### src/rtl/pipe_pkg.sv
// Shared definitions for the 5-stage MIPS pipeline control logic.
//   - opcode constants used by hazard decode
//   - NOP encoding (all zeros)
//   - hazard controller state enum
//   - uses_rt(): whether an opcode reads the rt field as a source
package pipe_pkg;

  localparam logic [5:0]  OP_RTYPE = 6'h00;
  localparam logic [5:0]  OP_BEQ   = 6'h04;
  localparam logic [5:0]  OP_BNE   = 6'h05;
  localparam logic [5:0]  OP_LW    = 6'h23;
  localparam logic [5:0]  OP_SW    = 6'h2B;

  localparam logic [31:0] NOP      = 32'h0000_0000;

  typedef enum logic [1:0] {
    RUN    = 2'd0,
    REPLAY = 2'd1,
    FLUSH  = 2'd2
  } state_e;

  // rt is a source operand only for R-type ALU ops, the two compare
  // branches and stores; for loads and immediates it is the destination.
  function automatic logic uses_rt(input logic [5:0] opcode);
    return (opcode == OP_RTYPE) || (opcode == OP_BEQ) ||
           (opcode == OP_BNE)   || (opcode == OP_SW);
  endfunction

endpackage

### src/rtl/hazard_ctrl_if.sv
// Pipeline-side signals of the hazard controller.
//   master: the pipeline datapath (drives ID/EX status, consumes controls)
//   slave : hazard_ctrl (consumes status, drives IF/ID, ID/EX and PC controls)
// Signals:
//   id_inst, id_pc4                 - instruction in ID and its PC+4
//   ex_memread, ex_rt               - load in EX and its destination register
//   ex_branch_taken, ex_branch_target - branch resolved taken in EX, target
//   hazard_hold, idex_flush         - IF/ID and ID/EX kill controls
//   pc_write, pc_redirect, pc_redirect_addr - PC update controls
interface hazard_ctrl_if;

  logic [31:0] id_inst;
  logic [31:0] id_pc4;
  logic        ex_memread;
  logic [4:0]  ex_rt;
  logic        ex_branch_taken;
  logic [31:0] ex_branch_target;

  logic        hazard_hold;
  logic        idex_flush;
  logic        pc_write;
  logic        pc_redirect;
  logic [31:0] pc_redirect_addr;

  modport master (
    output id_inst, id_pc4, ex_memread, ex_rt, ex_branch_taken, ex_branch_target,
    input  hazard_hold, idex_flush, pc_write, pc_redirect, pc_redirect_addr
  );

  modport slave (
    input  id_inst, id_pc4, ex_memread, ex_rt, ex_branch_taken, ex_branch_target,
    output hazard_hold, idex_flush, pc_write, pc_redirect, pc_redirect_addr
  );

endinterface

### src/rtl/sat_counter.sv
// Saturating up-counter for performance events.
//   clk   - rising-edge clock
//   clr_n - synchronous active-low clear
//   inc   - count one event this cycle
//   count - current value; holds at all-ones once reached
module sat_counter #(
  parameter int WIDTH = 16
) (
  input  logic             clk,
  input  logic             clr_n,
  input  logic             inc,
  output logic [WIDTH-1:0] count
);

  logic [WIDTH-1:0] count_d;
  logic [WIDTH-1:0] count_q;

  always_comb begin
    count_d = count_q;
    if (inc && (count_q != {WIDTH{1'b1}})) begin
      count_d = count_q + 1'b1;
    end
  end

  always_ff @(posedge clk) begin
    if (!clr_n) begin
      count_q <= '0;
    end else begin
      count_q <= count_d;
    end
  end

  assign count = count_q;

endmodule

### src/rtl/hazard_ctrl.sv
// Hazard controller for the 5-stage MIPS pipeline.
// Detects load-use hazards on the instruction in ID and resolves them by
// killing ID/EX, turning IF/ID into a nop and refetching the ID instruction
// (PC+4 - 4). Taken branches resolved in EX squash IF and ID and redirect
// fetch to the branch target; a branch always wins over a load-use hazard.
// Ports:
//   clock, reset   - rising-edge clock, synchronous active-low reset
//   bus            - pipeline status in / pipeline controls out (slave side)
//   stall_count    - saturating count of load-use replays
//   flush_count    - saturating count of taken-branch flushes
module hazard_ctrl
  import pipe_pkg::*;
#(
  parameter int CNT_W = 16
) (
  input  logic             clock,
  input  logic             reset,
  hazard_ctrl_if.slave     bus,
  output logic [CNT_W-1:0] stall_count,
  output logic [CNT_W-1:0] flush_count
);

  state_e      state_d;
  state_e      state_q;

  logic [5:0]  opcode;
  logic [4:0]  rs;
  logic [4:0]  rt;
  logic        load_use;

  logic        hold;
  logic        flush;
  logic        pc_we;
  logic        redirect;
  logic [31:0] redirect_addr;
  logic        stall_inc;
  logic        flush_inc;

  assign opcode = bus.id_inst[31:26];
  assign rs     = bus.id_inst[25:21];
  assign rt     = bus.id_inst[20:16];

  // $0 is never a real dependency, and a nop in ID (e.g. the bubble left by
  // a previous replay) never stalls even though its fields decode as zero.
  assign load_use = bus.ex_memread
                  && (bus.ex_rt != 5'd0)
                  && ((bus.ex_rt == rs) || (uses_rt(opcode) && (bus.ex_rt == rt)))
                  && (bus.id_inst != NOP);

  always_comb begin
    hold          = 1'b0;
    flush         = 1'b0;
    pc_we         = 1'b0;
    redirect      = 1'b0;
    redirect_addr = 32'h0;
    stall_inc     = 1'b0;
    flush_inc     = 1'b0;
    state_d       = RUN;

    // In reset every control stays low, including pc_write, so the PC
    // does not advance while the pipeline is being cleared.
    if (reset) begin
      pc_we = 1'b1;
      if (bus.ex_branch_taken) begin
        hold          = 1'b1;
        flush         = 1'b1;
        redirect      = 1'b1;
        redirect_addr = bus.ex_branch_target;
        flush_inc     = 1'b1;
        state_d       = FLUSH;
      end else if ((state_q == RUN) && load_use) begin
        // Refetch the ID instruction; by the time it is back in ID the
        // load has reached MEM and normal forwarding covers it.
        hold          = 1'b1;
        flush         = 1'b1;
        redirect      = 1'b1;
        redirect_addr = bus.id_pc4 - 32'd4;
        stall_inc     = 1'b1;
        state_d       = REPLAY;
      end
      // REPLAY and FLUSH last one cycle with default outputs, which also
      // masks the stale load-use seen against the inserted nop.
    end
  end

  always_ff @(posedge clock) begin
    if (!reset) begin
      state_q <= RUN;
    end else begin
      state_q <= state_d;
    end
  end

  assign bus.hazard_hold      = hold;
  assign bus.idex_flush       = flush;
  assign bus.pc_write         = pc_we;
  assign bus.pc_redirect      = redirect;
  assign bus.pc_redirect_addr = redirect_addr;

  sat_counter #(.WIDTH(CNT_W)) u_stall_cnt (
    .clk   (clock),
    .clr_n (reset),
    .inc   (stall_inc),
    .count (stall_count)
  );

  sat_counter #(.WIDTH(CNT_W)) u_flush_cnt (
    .clk   (clock),
    .clr_n (reset),
    .inc   (flush_inc),
    .count (flush_count)
  );

endmodule

### src/flat_wrapper.sv
// flat-port wrapper written by rule: the top's interface ports become plain ports
module hazard_ctrl_flat import pipe_pkg::*;
#(
  parameter int CNT_W = 16
)
  (clock, reset, stall_count, flush_count, bus_id_inst, bus_id_pc4, bus_ex_memread, bus_ex_rt, bus_ex_branch_taken, bus_ex_branch_target, bus_hazard_hold, bus_idex_flush, bus_pc_write, bus_pc_redirect, bus_pc_redirect_addr);
  hazard_ctrl_if bus_i ();
  input  logic clock;
  input  logic reset;
  output logic [CNT_W-1:0] stall_count;
  output logic [CNT_W-1:0] flush_count;
  input wire logic [$bits(bus_i.id_inst)-1:0] bus_id_inst;
  input wire logic [$bits(bus_i.id_pc4)-1:0] bus_id_pc4;
  input wire logic [$bits(bus_i.ex_memread)-1:0] bus_ex_memread;
  input wire logic [$bits(bus_i.ex_rt)-1:0] bus_ex_rt;
  input wire logic [$bits(bus_i.ex_branch_taken)-1:0] bus_ex_branch_taken;
  input wire logic [$bits(bus_i.ex_branch_target)-1:0] bus_ex_branch_target;
  output wire logic [$bits(bus_i.hazard_hold)-1:0] bus_hazard_hold;
  output wire logic [$bits(bus_i.idex_flush)-1:0] bus_idex_flush;
  output wire logic [$bits(bus_i.pc_write)-1:0] bus_pc_write;
  output wire logic [$bits(bus_i.pc_redirect)-1:0] bus_pc_redirect;
  output wire logic [$bits(bus_i.pc_redirect_addr)-1:0] bus_pc_redirect_addr;
  assign bus_i.id_inst = bus_id_inst;
  assign bus_i.id_pc4 = bus_id_pc4;
  assign bus_i.ex_memread = bus_ex_memread;
  assign bus_i.ex_rt = bus_ex_rt;
  assign bus_i.ex_branch_taken = bus_ex_branch_taken;
  assign bus_i.ex_branch_target = bus_ex_branch_target;
  assign bus_hazard_hold = bus_i.hazard_hold;
  assign bus_idex_flush = bus_i.idex_flush;
  assign bus_pc_write = bus_i.pc_write;
  assign bus_pc_redirect = bus_i.pc_redirect;
  assign bus_pc_redirect_addr = bus_i.pc_redirect_addr;
  hazard_ctrl #(.CNT_W(CNT_W)) u_core (.clock(clock), .reset(reset), .bus(bus_i), .stall_count(stall_count), .flush_count(flush_count));
endmodule
### config.mk
export PLATFORM = ihp-sg13g2
export DESIGN_NAME = hazard_ctrl_flat
export DESIGN_NICKNAME = d
export VERILOG_FILES = /design/src/rtl/pipe_pkg.sv /design/src/rtl/hazard_ctrl_if.sv /design/src/rtl/sat_counter.sv /design/src/rtl/hazard_ctrl.sv /design/src/flat_wrapper.sv
export SDC_FILE = /design/constraint.sdc
export NUM_CORES = 1
export LEC_CHECK = 0
export BUFFER_PORTS_ARGS = -buffer_cell sg13g2_buf_2
export CAP_MARGIN = 20
export CELL_PAD_IN_SITES_DETAIL_PLACEMENT = 1
export CELL_PAD_IN_SITES_GLOBAL_PLACEMENT = 1
export CORE_MARGIN = 20
export CORE_UTILIZATION = 36
export DETAILED_ROUTE_END_ITERATION = 10
export PLACE_DENSITY = 0.85
export SYNTH_ARGS = -nofsm -noshare
export SYNTH_HDL_FRONTEND = slang
export SYNTH_HIERARCHICAL = 1
export SYNTH_SLANG_ARGS = --single-unit
### constraint.sdc
create_clock -name clock -period 4.1 [get_ports clock]
set_clock_uncertainty 0.2 [all_clocks]
set_input_delay 0.205 -clock clock [delete_from_list [all_inputs] [get_ports clock]]
set_output_delay 0.205 -clock clock [all_outputs]
set_load 0.1 [all_outputs]
==> impl_results.md, run 1 <==
* First-pass iteration count of the detailed router at 4
* Share of cells above drive strength 1 at 0.302
* Max H-tree Level at 3
* Mapped Area at 0.00492 mm^2
* Pin count of the biggest net entering global routing at 9
* Initial antenna violation count at 0
* Startpoint types: input pin
* Hold Path Origin: bus_ex_memread
* Area fraction in compound gates after synthesis at 0.161
* Drt wl/cell at 27.0 um
* Total power per unit cell area at 114 mW/mm^2
* VDD IR max at 1.12 mV
* Global-route wire length before repair at 23.1 mm
* Core area at 0.0132 mm^2
* Vias in the first global route at 3324
* R2R depth at 7
* Cells after DPL at 553
* Clock latency on the worst-skew pair at 0.22 ns
* Final Critical Period at 2.50 ns
* Simple-gate portion of the synthesized area at 0.352
* Sw Pwr at 0.184 mW
* Routed Antenna Nets at 0
* Post-Layout Cell Count at 570
* Number of antenna diodes at 0
* Setup tns final at 0 ns
* DRC errors left at 0
* Ports placed on the boundary at 173
* Critical path required time at 3.69 ns
* Final critical-path share of the clock period at 0.610
* Hold crit path type: in -> reg
* Rel. slew slack at 0.835
* Filler cell count at 1037
* Worst-Margin Slew at 0.413 ns
* Most common cell after layout, fill and taps aside: buf_2
* Register area at 0.00167 mm^2
* Reg2reg end: u_core/u_stall_cnt/count[7]
* Power Internal at 0.582 mW
* FP Rows at 30
* Max Root-Sink Buffers at 2
* XOR/XNOR Fraction of Synth Area at 0.0973
* Flop pwr share at 0.588
* Die Span Y at 157 um
* # port buffers at 156
* Slew Viols, Final at 0
* Area taken by multi-input logic gates at 0.00304 mm^2
* Outcome: finished clean
* Register bit total from synthesis at 34
* Clk slew on worst S/H paths at 0.04 ns
* Largest family of logic cells by synthesized area: simple AND/OR/NAND/NOR gates
* GRT Overall Usage at 0.0846
* Initial core utilization at 0.372
* Worst EP arrival at 2.10 ns
* CTS tree: done
* Switching Fraction at 0.240
* Final hold violations at 0
* Die width at 157 um
* Warnings, synthesis at 6
* Distinct cells, synth at 31
* CP endpoint kind: primary output
* DR vias/cell at 5.58
* R2R Setup Slk at 2.23 ns
* Nets@finish at 671
* Leakage power at 373 nW
* Post-Syn Instances at 366
* Clock network power share at 0.221
* Finished Core Util at 0.510
* CTS buffer count at 9
* Final HPWL DP at 12.9 mm
* Fmax at 400 MHz
* Post-synthesis mux area share at 0.00737
* Clock Sinks at 34
* Max-fanout violation count at 0
* Root buffer selected by CTS: buf_4
* Avg Cell Area, Syn at 13.4 um^2
* CP Class: in -> out
* Hold depth at 5
* R2r startpoint: u_core/state_q[0]
* Post-synthesis sequential area ratio at 0.338
* Dpl ws at 1.68 ns
* GP Congestion at 0.559
* # Taps at 0
* Hold endpoint: u_core/state_q[0]
* Initial DRC count at 184
* Via count at 3182
* DIE AREA at 0.0246 mm^2
* Max cap viols at 0
* Total Wirelength at 15.4 mm
* Setup violators final at 0
* Total congestion overflow at 0
* Post-route setup slack at 1.60 ns
* Commonest cells after routing, fill and taps aside: 156 x buf_2, 59 x o21ai_1, 46 x nand2_1
* RSZ-0062 raised after global routing: no
* Critical Path Fanout Max at 8
* Comb power frac at 0.191
* Synth-to-Final Area Change at 37.0%
-- kinds of logic (layout without fill, tap and decap cells) --
| kind of cell | count (synthesis) | after routing |
|---|---|---|
| xor+xnor | 33 | 33 |
| flops | 34 | 34 |
| buf+inv | 28 | 201 |
| simple gates | 180 | 180 |
| mux | 2 | 2 |
| other cells | 3 | 34 |
| compound gates | 86 | 86 |
-- worst max-delay path: stages --
cell	delay (ns)
dlygate4sd3_1	0.34
buf_2	0.12
buf_1	0.15
nand2_1	0.09
or4_1	0.29
buf_1	0.17
buf_1	0.16
buf_1	0.19
o21ai_1	0.13
buf_2	0.24
-- per-stage QoR --
| step | instance area (um^2) | power [mW] | hold slack, ns |
|---|---|---|---|
| CTS | 6740 | 0.772 | 0.0569 |
| global route | 6740 | 0.797 | 0.0719 |
| detailed placement | 6550 | 0.601 | 0.112 |
| finish | 6740 | 0.766 | 0.0538 |
| global placement | 6550 | 0.597 | 0.110 |
| floorplan | 5150 | 0.544 | 0.0915 |
-- cell usage after synthesis, drive strengths merged --
cell	count	area (um^2)
o21ai	59	535
nand2	46	334
dfrbpq	34	1670
a21oi	24	218
nand4	20	218
and2	18	163
nor3	18	178
xnor2	18	261
nor2	16	116
buf	15	123
xor2	15	218
inv	13	70.8
nand3	11	99.8
nor2b	11	99.8
and3	8	102
and4	8	116
nor4	8	109
nand3b	5	63.5
or2	4	36.3
or3	3	41.7
or4	3	45.4
tiehi	3	21.8
a221oi	2	29.0
mux2	2	36.3
a22oi	1	10.8
nand2b	1	9.07
-- power groups by stage --
stage	clock network (mW)	logic (mW)	registers (mW)
after global placement	0	0.141	0.456
after floorplan	0	0.0850	0.459
after detailed placement	0	0.145	0.456
final	0.169	0.146	0.450
after global routing	0.192	0.156	0.450
after CTS	0.176	0.146	0.450
-- flip-flops by register name, summed over array words and instances, names as in the netlist --
name	count
u_core/state_q	2
u_core/u_flush_cnt/count	16
u_core/u_stall_cnt/count	16
-- layout make-up --
cell class,count,share of cell area
clock buffer,9,0.0194
clock inverter,6,0.00484
inverter,13,0.0105
multi-input combinational,301,0.451
sequential,34,0.247
tie,34,0.0366
timing repair buffer,173,0.231
-- layer usage --
layer	up-vias	GRT usage	wire length, um
Metal1	1689	-	-
Metal2	1447	0.234	9290
Metal3	44	0.119	5890
Metal4	2	0	191
Metal5	-	0	5
-- worst max-delay path by stage --
stage | start | to | slack [ns] | cells past startpoint
after floorplan | bus_id_pc4[3] | bus_pc_redirect_addr[28] | 1.81 | 7
after global placement | bus_ex_rt[3] | bus_pc_redirect_addr[24] | 1.72 | 11
after detailed placement | bus_ex_rt[2] | bus_pc_redirect_addr[20] | 1.68 | 11
after CTS | reset | bus_pc_redirect_addr[20] | 1.59 | 10
after global routing | reset | bus_pc_redirect_addr[20] | 1.46 | 10
final | reset | bus_pc_redirect_addr[20] | 1.60 | 10
-- what timing repair did --
item,in CTS,in global routing
hold buffers,2,0
resized for setup,0,0
hold endpoints to repair,3,0
setup buffers,0,0
No activity file was read; power rests on OpenSTA's default activity.
==> run 2, diff against run 1 <==
- CORE_UTILIZATION: 36 -> 30
- PLACE_DENSITY: 0.85 -> 0.75
- clock period: 4.1 -> 2.3 ns (I/O delays scaled with it)
==> run 2 against run 1 <==
Compared with the run above: clock-buffer cell count is the same; via count shrank 0.31%; final area grew 0.70%; critical endpoint is now bus_pc_redirect_addr[29]; largest power group unchanged; hold slack better by 0.069 ns.
==> impl_results.md, run 2 (synthesis gave the netlist of run 1 again) <==
* Final critical-path share of the clock period at 0.870
* Clk slew on worst S/H paths at 0.04 ns (about the same)
* Vias in the first global route at 3352 (+0.84%)
* Clock latency on the worst-skew pair at 0.22 ns (about the same)
* GP Congestion at 0.605 (+8.2%)
* Sw Pwr at 0.326 mW (+77%)
* Wire length on Metal2 at 9.32 mm (+0.32%)
* Flop pwr share at 0.589 (about the same)
* Max-fanout violation count at 0 (unchanged)
* Hold crit path type: reg -> reg
* DR WL Metal4 at 153 um (-20%)
* CTS tree: done
* CP max-delay cell: nor4_2
* Worst EP arrival at 1.69 ns (-0.41 ns)
* # port buffers at 156 (unchanged)
* Share of cells above drive strength 1 at 0.300 (-0.00210)
* DR vias/cell at 5.53 (-1.0%)
* Clock network power share at 0.219 (-0.002)
* Max H-tree Level at 3 (unchanged)
* Area after DPL at 0.00656 mm^2 (+0.22%)
* CTS buffer count at 9 (unchanged)
* Number of antenna diodes at 0 (unchanged)
* FP Rows at 33 (+10%)
* GRT Overall Usage at 0.0754 (-0.00914)
* Cells after DPL at 555 (+0.36%)
* Max incr delay on CP at 0.35 ns (about the same)
* Nets@finish at 675 (+0.60%)
* First-pass iteration count of the detailed router at 4 (unchanged)
* Pin count of the biggest net entering global routing at 9 (unchanged)
* Finished Core Util at 0.426 (-0.0834)
* VDD IR max at 3.10 mV (+180%)
* Core area at 0.0159 mm^2 (+20%)
* Critical path's top delay family: simple AND/OR/NAND/NOR gates
* Total congestion overflow at 0 (unchanged)
* Initial antenna violation count at 0 (unchanged)
* Via count at 3172 (-0.31%)
* Root buffer selected by CTS: buf_4
* Synth-to-Final Area Change at 38.0%
* Setup violators final at 0 (unchanged)
* Slew Viols, Final at 0 (unchanged)
* Rel. slew slack at 0.838 (+0.00275)
* Drt wl/cell at 27.6 um (+2.3%)
* Die Span Y at 168 um (+7.1%)
* Worst path cell trace: buf_2 > nor4_2 > nand3b_1 > nor4_2 > nand4_1 > xor2_1 > o21ai_1 > buf_2
* Dpl ws at 0.223 ns (-1.46 ns)
* Most common cell after layout, fill and taps aside: buf_2
* Comb power frac at 0.192 (about the same)
* Worst-Margin Slew at 0.406 ns (-0.00690 ns)
* Post-Layout Cell Count at 574 (+0.70%)
* Post_cts resized at 0 (unchanged)
* Clock Sinks at 34 (unchanged)
* DIE AREA at 0.0282 mm^2 (+15%)
* CP endpoint kind: primary output
* # Taps at 0 (unchanged)
* Initial core utilization at 0.309 (-0.0631)
* Commonest cells after routing, fill and taps aside: 156 x buf_2, 59 x o21ai_1, 46 x nand2_1
* Outcome: finished clean
* RSZ-0062 raised after global routing: no
* Routed Antenna Nets at 0 (unchanged)
* Global-route wire length before repair at 24.0 mm (+4.0%)
* Setup tns final at 0 ns (unchanged)
* Max Root-Sink Buffers at 2 (unchanged)
* Power Total at 1.36 mW (+78%)
* Total power per unit cell area at 201 mW/mm^2 (+77%)
* Final hold violations at 0 (unchanged)
* Switching Fraction at 0.239 (-0.00113)
* Total Wirelength at 15.8 mm (+3.0%)
* Initial DRC count at 159 (-14%)
* CP bufs+invs at 2 (-5)
* Max cap viols at 0 (unchanged)
* WL Metal3 at 6.37 mm (+8.1%)
* Max layer used: Metal4
* Post-CTS Setup Bufs at 0 (unchanged)
* Final HPWL DP at 13.3 mm (+3.1%)
* Power Internal at 1.04 mW (+78%)
* Post-route setup slack at 0.300 ns (-1.30 ns)
* DRC errors left at 0 (unchanged)
* Final Critical Period at 2.00 ns
* CP Class: in -> out
* Die width at 168 um (+7.1%)
* Critical Path Fanout Max at 7 (-1)
* Critical path required time at 1.99 ns (-1.70 ns)
* Ports placed on the boundary at 173 (unchanged)
* Final Cell Area at 0.00679 mm^2 (+0.70%)
* Leakage power at 539 nW (+45%)
* Fmax at 500 MHz
* Startpoint types: input pin
* Worst hold slack at 0.123 ns (+0.0687 ns)
[run 2: changes by cell type in the layout (fill, tap and decap cells not counted)]
cell / before / now
dlygate4sd3_1: 2 / 4
buf_1: 15 / 17
[run 2: layout make-up]
class / instances / area, um^2
clock buffers: 9 / 131
multi-input cells: 301 / 3040
clock inverters: 6 / 32.7
flip-flops and latches: 34 / 1670
inverters: 13 / 70.8
tie cells: 34 / 247
repair buffers: 177 / 1600
fillers: 1245 / 9140
[run 2: per-layer routing]
| metal | vias to the layer above | global-route usage |
|---|---|---|
| Metal1 | 1700 | - |
| Metal2 | 1442 | 0.207 |
| Metal3 | 30 | 0.107 |
| Metal4 | 0 | 0 |
| Metal5 | - | 0 |
[run 2: what timing repair did]
action                                  in CTS  in global routing
hold buffers                                 4                  0
endpoints found under the setup margin       0                  0
hold endpoints to repair                     2                  0
[run 2: tightest hold or removal path: cells and delay by family, from the launching register on]
kind | cells | cell delay, ns
compound gates | 1 | 0.05
simple gates | 1 | 0.03
flops | 1 | 0.20
[run 2: path summary, 6_finish.rpt]
| check | startpoint | endpoint | slack (ns) | cells after the start |
|---|---|---|---|---|
| worst max register to register | u_core/state_q[0] | u_core/u_stall_cnt/count[7] | 0.50 | 7 |
| worst max-delay path | bus_id_pc4[3] | bus_pc_redirect_addr[29] | 0.30 | 8 |
| worst min register to register | u_core/u_stall_cnt/count[15] | u_core/u_stall_cnt/count[15] | 0.12 | 2 |
| worst min-delay path | u_core/u_stall_cnt/count[15] | u_core/u_stall_cnt/count[15] | 0.12 | 2 |
[run 2: power groups by stage]
stage	clock network, mW	registers, mW	logic (mW)
2_1_floorplan	0	0.819	0.151
3_3_place_gp	0	0.813	0.252
3_5_place_dp	0	0.813	0.258
4_1_cts	0.317	0.803	0.261
5_1_grt	0.340	0.802	0.279
6_report	0.299	0.803	0.262
==> run 3, diff against run 2 <==
- RECOVER_POWER: default -> 100
==> run 3 against run 2 <==
Compared with the run above: utilization fell by 0.56 points; via count up 0.54%; setup slack worse by 0.076 ns; global-route usage stayed put; flip-flop and latch count unchanged; clock power about the same; final area is 1.3% lower; critical path depth is 1 higher; combinational power barely moved; critical path type unchanged; largest cell class unchanged.
==> impl_results.md, run 3 (synthesis gave the netlist of run 1 again) <==
* Commonest cells after routing, fill and taps aside: 112 x buf_2, 61 x buf_1, 59 x o21ai_1
* Ports placed on the boundary at 173 (unchanged)
* Fmax at 482 MHz (-3.7%)
* Clk slew on worst S/H paths at 0.04 ns (about the same)
* CP endpoint kind: primary output
* Max cap viols at 0 (unchanged)
* Critical Path Fanout Max at 8 (+1)
* Global-route wire length before repair at 24.0 mm (unchanged)
* # port buffers at 156 (unchanged)
* Setup tns final at 0 ns (unchanged)
* Hold endpoint: u_core/u_stall_cnt/count[15]
* Worst EP arrival at 1.76 ns (+0.07 ns)
* Final Critical Period at 2.08 ns (+0.0763 ns)
* Initial core utilization at 0.309 (unchanged)
* R2R Setup Slk at 0.50 ns (about the same)
* GR peak layer: Metal2
* GRT Overall Usage at 0.0754 (unchanged)
* R2R depth at 7 (unchanged)
* # Taps at 0 (unchanged)
* GP Congestion at 0.605 (unchanged)
* Initial antenna violation count at 0 (unchanged)
* Routed Antenna Nets at 0 (unchanged)
* Max H-tree Level at 3 (unchanged)
* Worst path cell trace: buf_1 > xnor2_1 > nand4_1 > nor3_1 > a22oi_1 > or4_1 > buf_1 > o21ai_1 > buf_1
* Startpoint types: input pin
* DRC errors left at 0 (unchanged)
* Max incr delay on CP at 0.37 ns (+0.02 ns)
* Finished Core Util at 0.421 (-0.00558)
* Setup violators final at 0 (unchanged)
* CP max-delay cell: buf_1
* Pin count of the biggest net entering global routing at 9 (unchanged)
* Post-Layout Cell Count at 574 (unchanged)
* Max-fanout violation count at 0 (unchanged)
* DIE AREA at 0.0282 mm^2 (unchanged)
* Total Wirelength at 15.8 mm (-0.54%)
* Outcome: finished clean
* Core area at 0.0159 mm^2 (unchanged)
* Number of antenna diodes at 0 (unchanged)
* Post_cts resized at 0 (unchanged)
* Die width at 168 um (unchanged)
* Total congestion overflow at 0 (unchanged)
* RSZ-0062 raised after global routing: no
* VDD IR max at 3.07 mV (-0.93%)
* Hold depth at 2 (unchanged)
* Post-CTS Setup Bufs at 0 (unchanged)
* DR vias/cell at 5.56 (+0.54%)
* Rel. slew slack at 0.814 (-0.0245)
* Clock Sinks at 34 (unchanged)
* Final hold violations at 0 (unchanged)
* R2r startpoint: u_core/state_q[0]
* Share of cells above drive strength 1 at 0.220 (-0.0801)
* Global Route Metal4 Usage at 0 (unchanged)
* Most frequent CP cell: buf_1
* Worst hold slack at 0.121 ns (-0.00102 ns)
* Initial DRC count at 150 (-5.7%)
* Slew Viols, Final at 0 (unchanged)
* CTS tree: done
* Drt wl/cell at 27.5 um (-0.54%)
* Filler cell count at 1254 (+0.72%)
* Nets@finish at 675 (unchanged)
* Max Root-Sink Buffers at 2 (unchanged)
* Metal3 Use GR at 0.107 (unchanged)
* Final critical-path share of the clock period at 0.903 (+0.0332)
* CTS buffer count at 9 (unchanged)
* Leakage power at 540 nW (+0.23%)
* Hold crit path type: reg -> reg
* Hold Path Origin: u_core/u_stall_cnt/count[15]
* Global Route Metal2 Usage at 0.207 (unchanged)
* Most common cell after layout, fill and taps aside: buf_2
* Critical path required time at 1.99 ns (about the same)
* Via count at 3189 (+0.54%)
* Total power per unit cell area at 203 mW/mm^2 (+1.1%)
* Final HPWL DP at 13.3 mm (unchanged)
* CP Class: in -> out
* Die Span Y at 168 um (unchanged)
* Clock latency on the worst-skew pair at 0.22 ns (about the same)
* FP Rows at 33 (unchanged)
* Reg2reg end: u_core/u_stall_cnt/count[12]
* Synth-to-Final Area Change at 36.2%
* Cells after DPL at 555 (unchanged)
* Root buffer selected by CTS: buf_4
* Vias in the first global route at 3352 (unchanged)
* Worst-Margin Slew at 0.467 ns (+0.0613 ns)
* First-pass iteration count of the detailed router at 4 (unchanged)
==> run 3: cell count changes in the layout (fill, tap and decap cells not counted) <==
cell | previous run | this run
nor3_1 | 16 | 17
nor3_2 | 2 | 1
or3_1 | 1 | 2
buf_2 | 156 | 112
or3_2 | 2 | 1
buf_1 | 17 | 61
==> run 3: cell type report <==
cell class | count | area (um^2) | share of cell area
multi-input cells | 301 | 3030 | 0.452
tie cells | 34 | 247 | 0.0368
inverters | 13 | 70.8 | 0.0106
repair buffers | 177 | 1520 | 0.227
clock inverters | 6 | 32.7 | 0.00487
clock buffers | 9 | 131 | 0.0195
flip-flops and latches | 34 | 1670 | 0.249
==> run 3: routing by layer <==
layer | routed length (um) | vias to the layer above
Metal1 | - | 1701
Metal2 | 9330 | 1467
Metal3 | 6330 | 21
Metal5 | 0 | -
Metal4 | 99 | 0
==> run 3: stage by stage <==
stage	area, um^2	power [mW]	setup slack (ns)
floorplan	5150	0.970	0.185
global placement	6560	1.07	0.309
detailed placement	6560	1.07	0.223
CTS	6790	1.38	0.279
global route	6700	1.42	0.0604
finish	6700	1.36	0.223
==> run 3: worst max path at each step <==
stage | from | to | slack (ns) | cells after the start
after floorplan | bus_id_pc4[3] | bus_pc_redirect_addr[28] | 0.19 | 7
after global placement | bus_ex_rt[3] | u_core/u_stall_cnt/count[7] | 0.31 | 10
after detailed placement | bus_ex_rt[3] | u_core/u_stall_cnt/count[7] | 0.22 | 10
after CTS | bus_id_pc4[2] | bus_pc_redirect_addr[29] | 0.28 | 8
after global routing | bus_id_pc4[2] | bus_pc_redirect_addr[24] | 0.06 | 9
final | bus_ex_rt[3] | bus_pc_redirect_addr[0] | 0.22 | 9
==> run 3: where the power goes <==
part | internal (mW) | switching (mW)
logic | 0.0826 | 0.176
clock network | 0.151 | 0.148
registers | 0.801 | 0.00214
==> run 3: repair_timing <==
item / CTS / global route
endpoints found under the hold margin: 2 / 0
setup endpoints to repair: 0 / 0
hold buffers: 4 / 0
==> run 3: worst max-delay path: cells and delay by family <==
kind | cells | cell delay, ns
buf+inv | 3 | 0.63
simple gates | 3 | 0.64
compound gates | 2 | 0.25
xor+xnor | 1 | 0.11
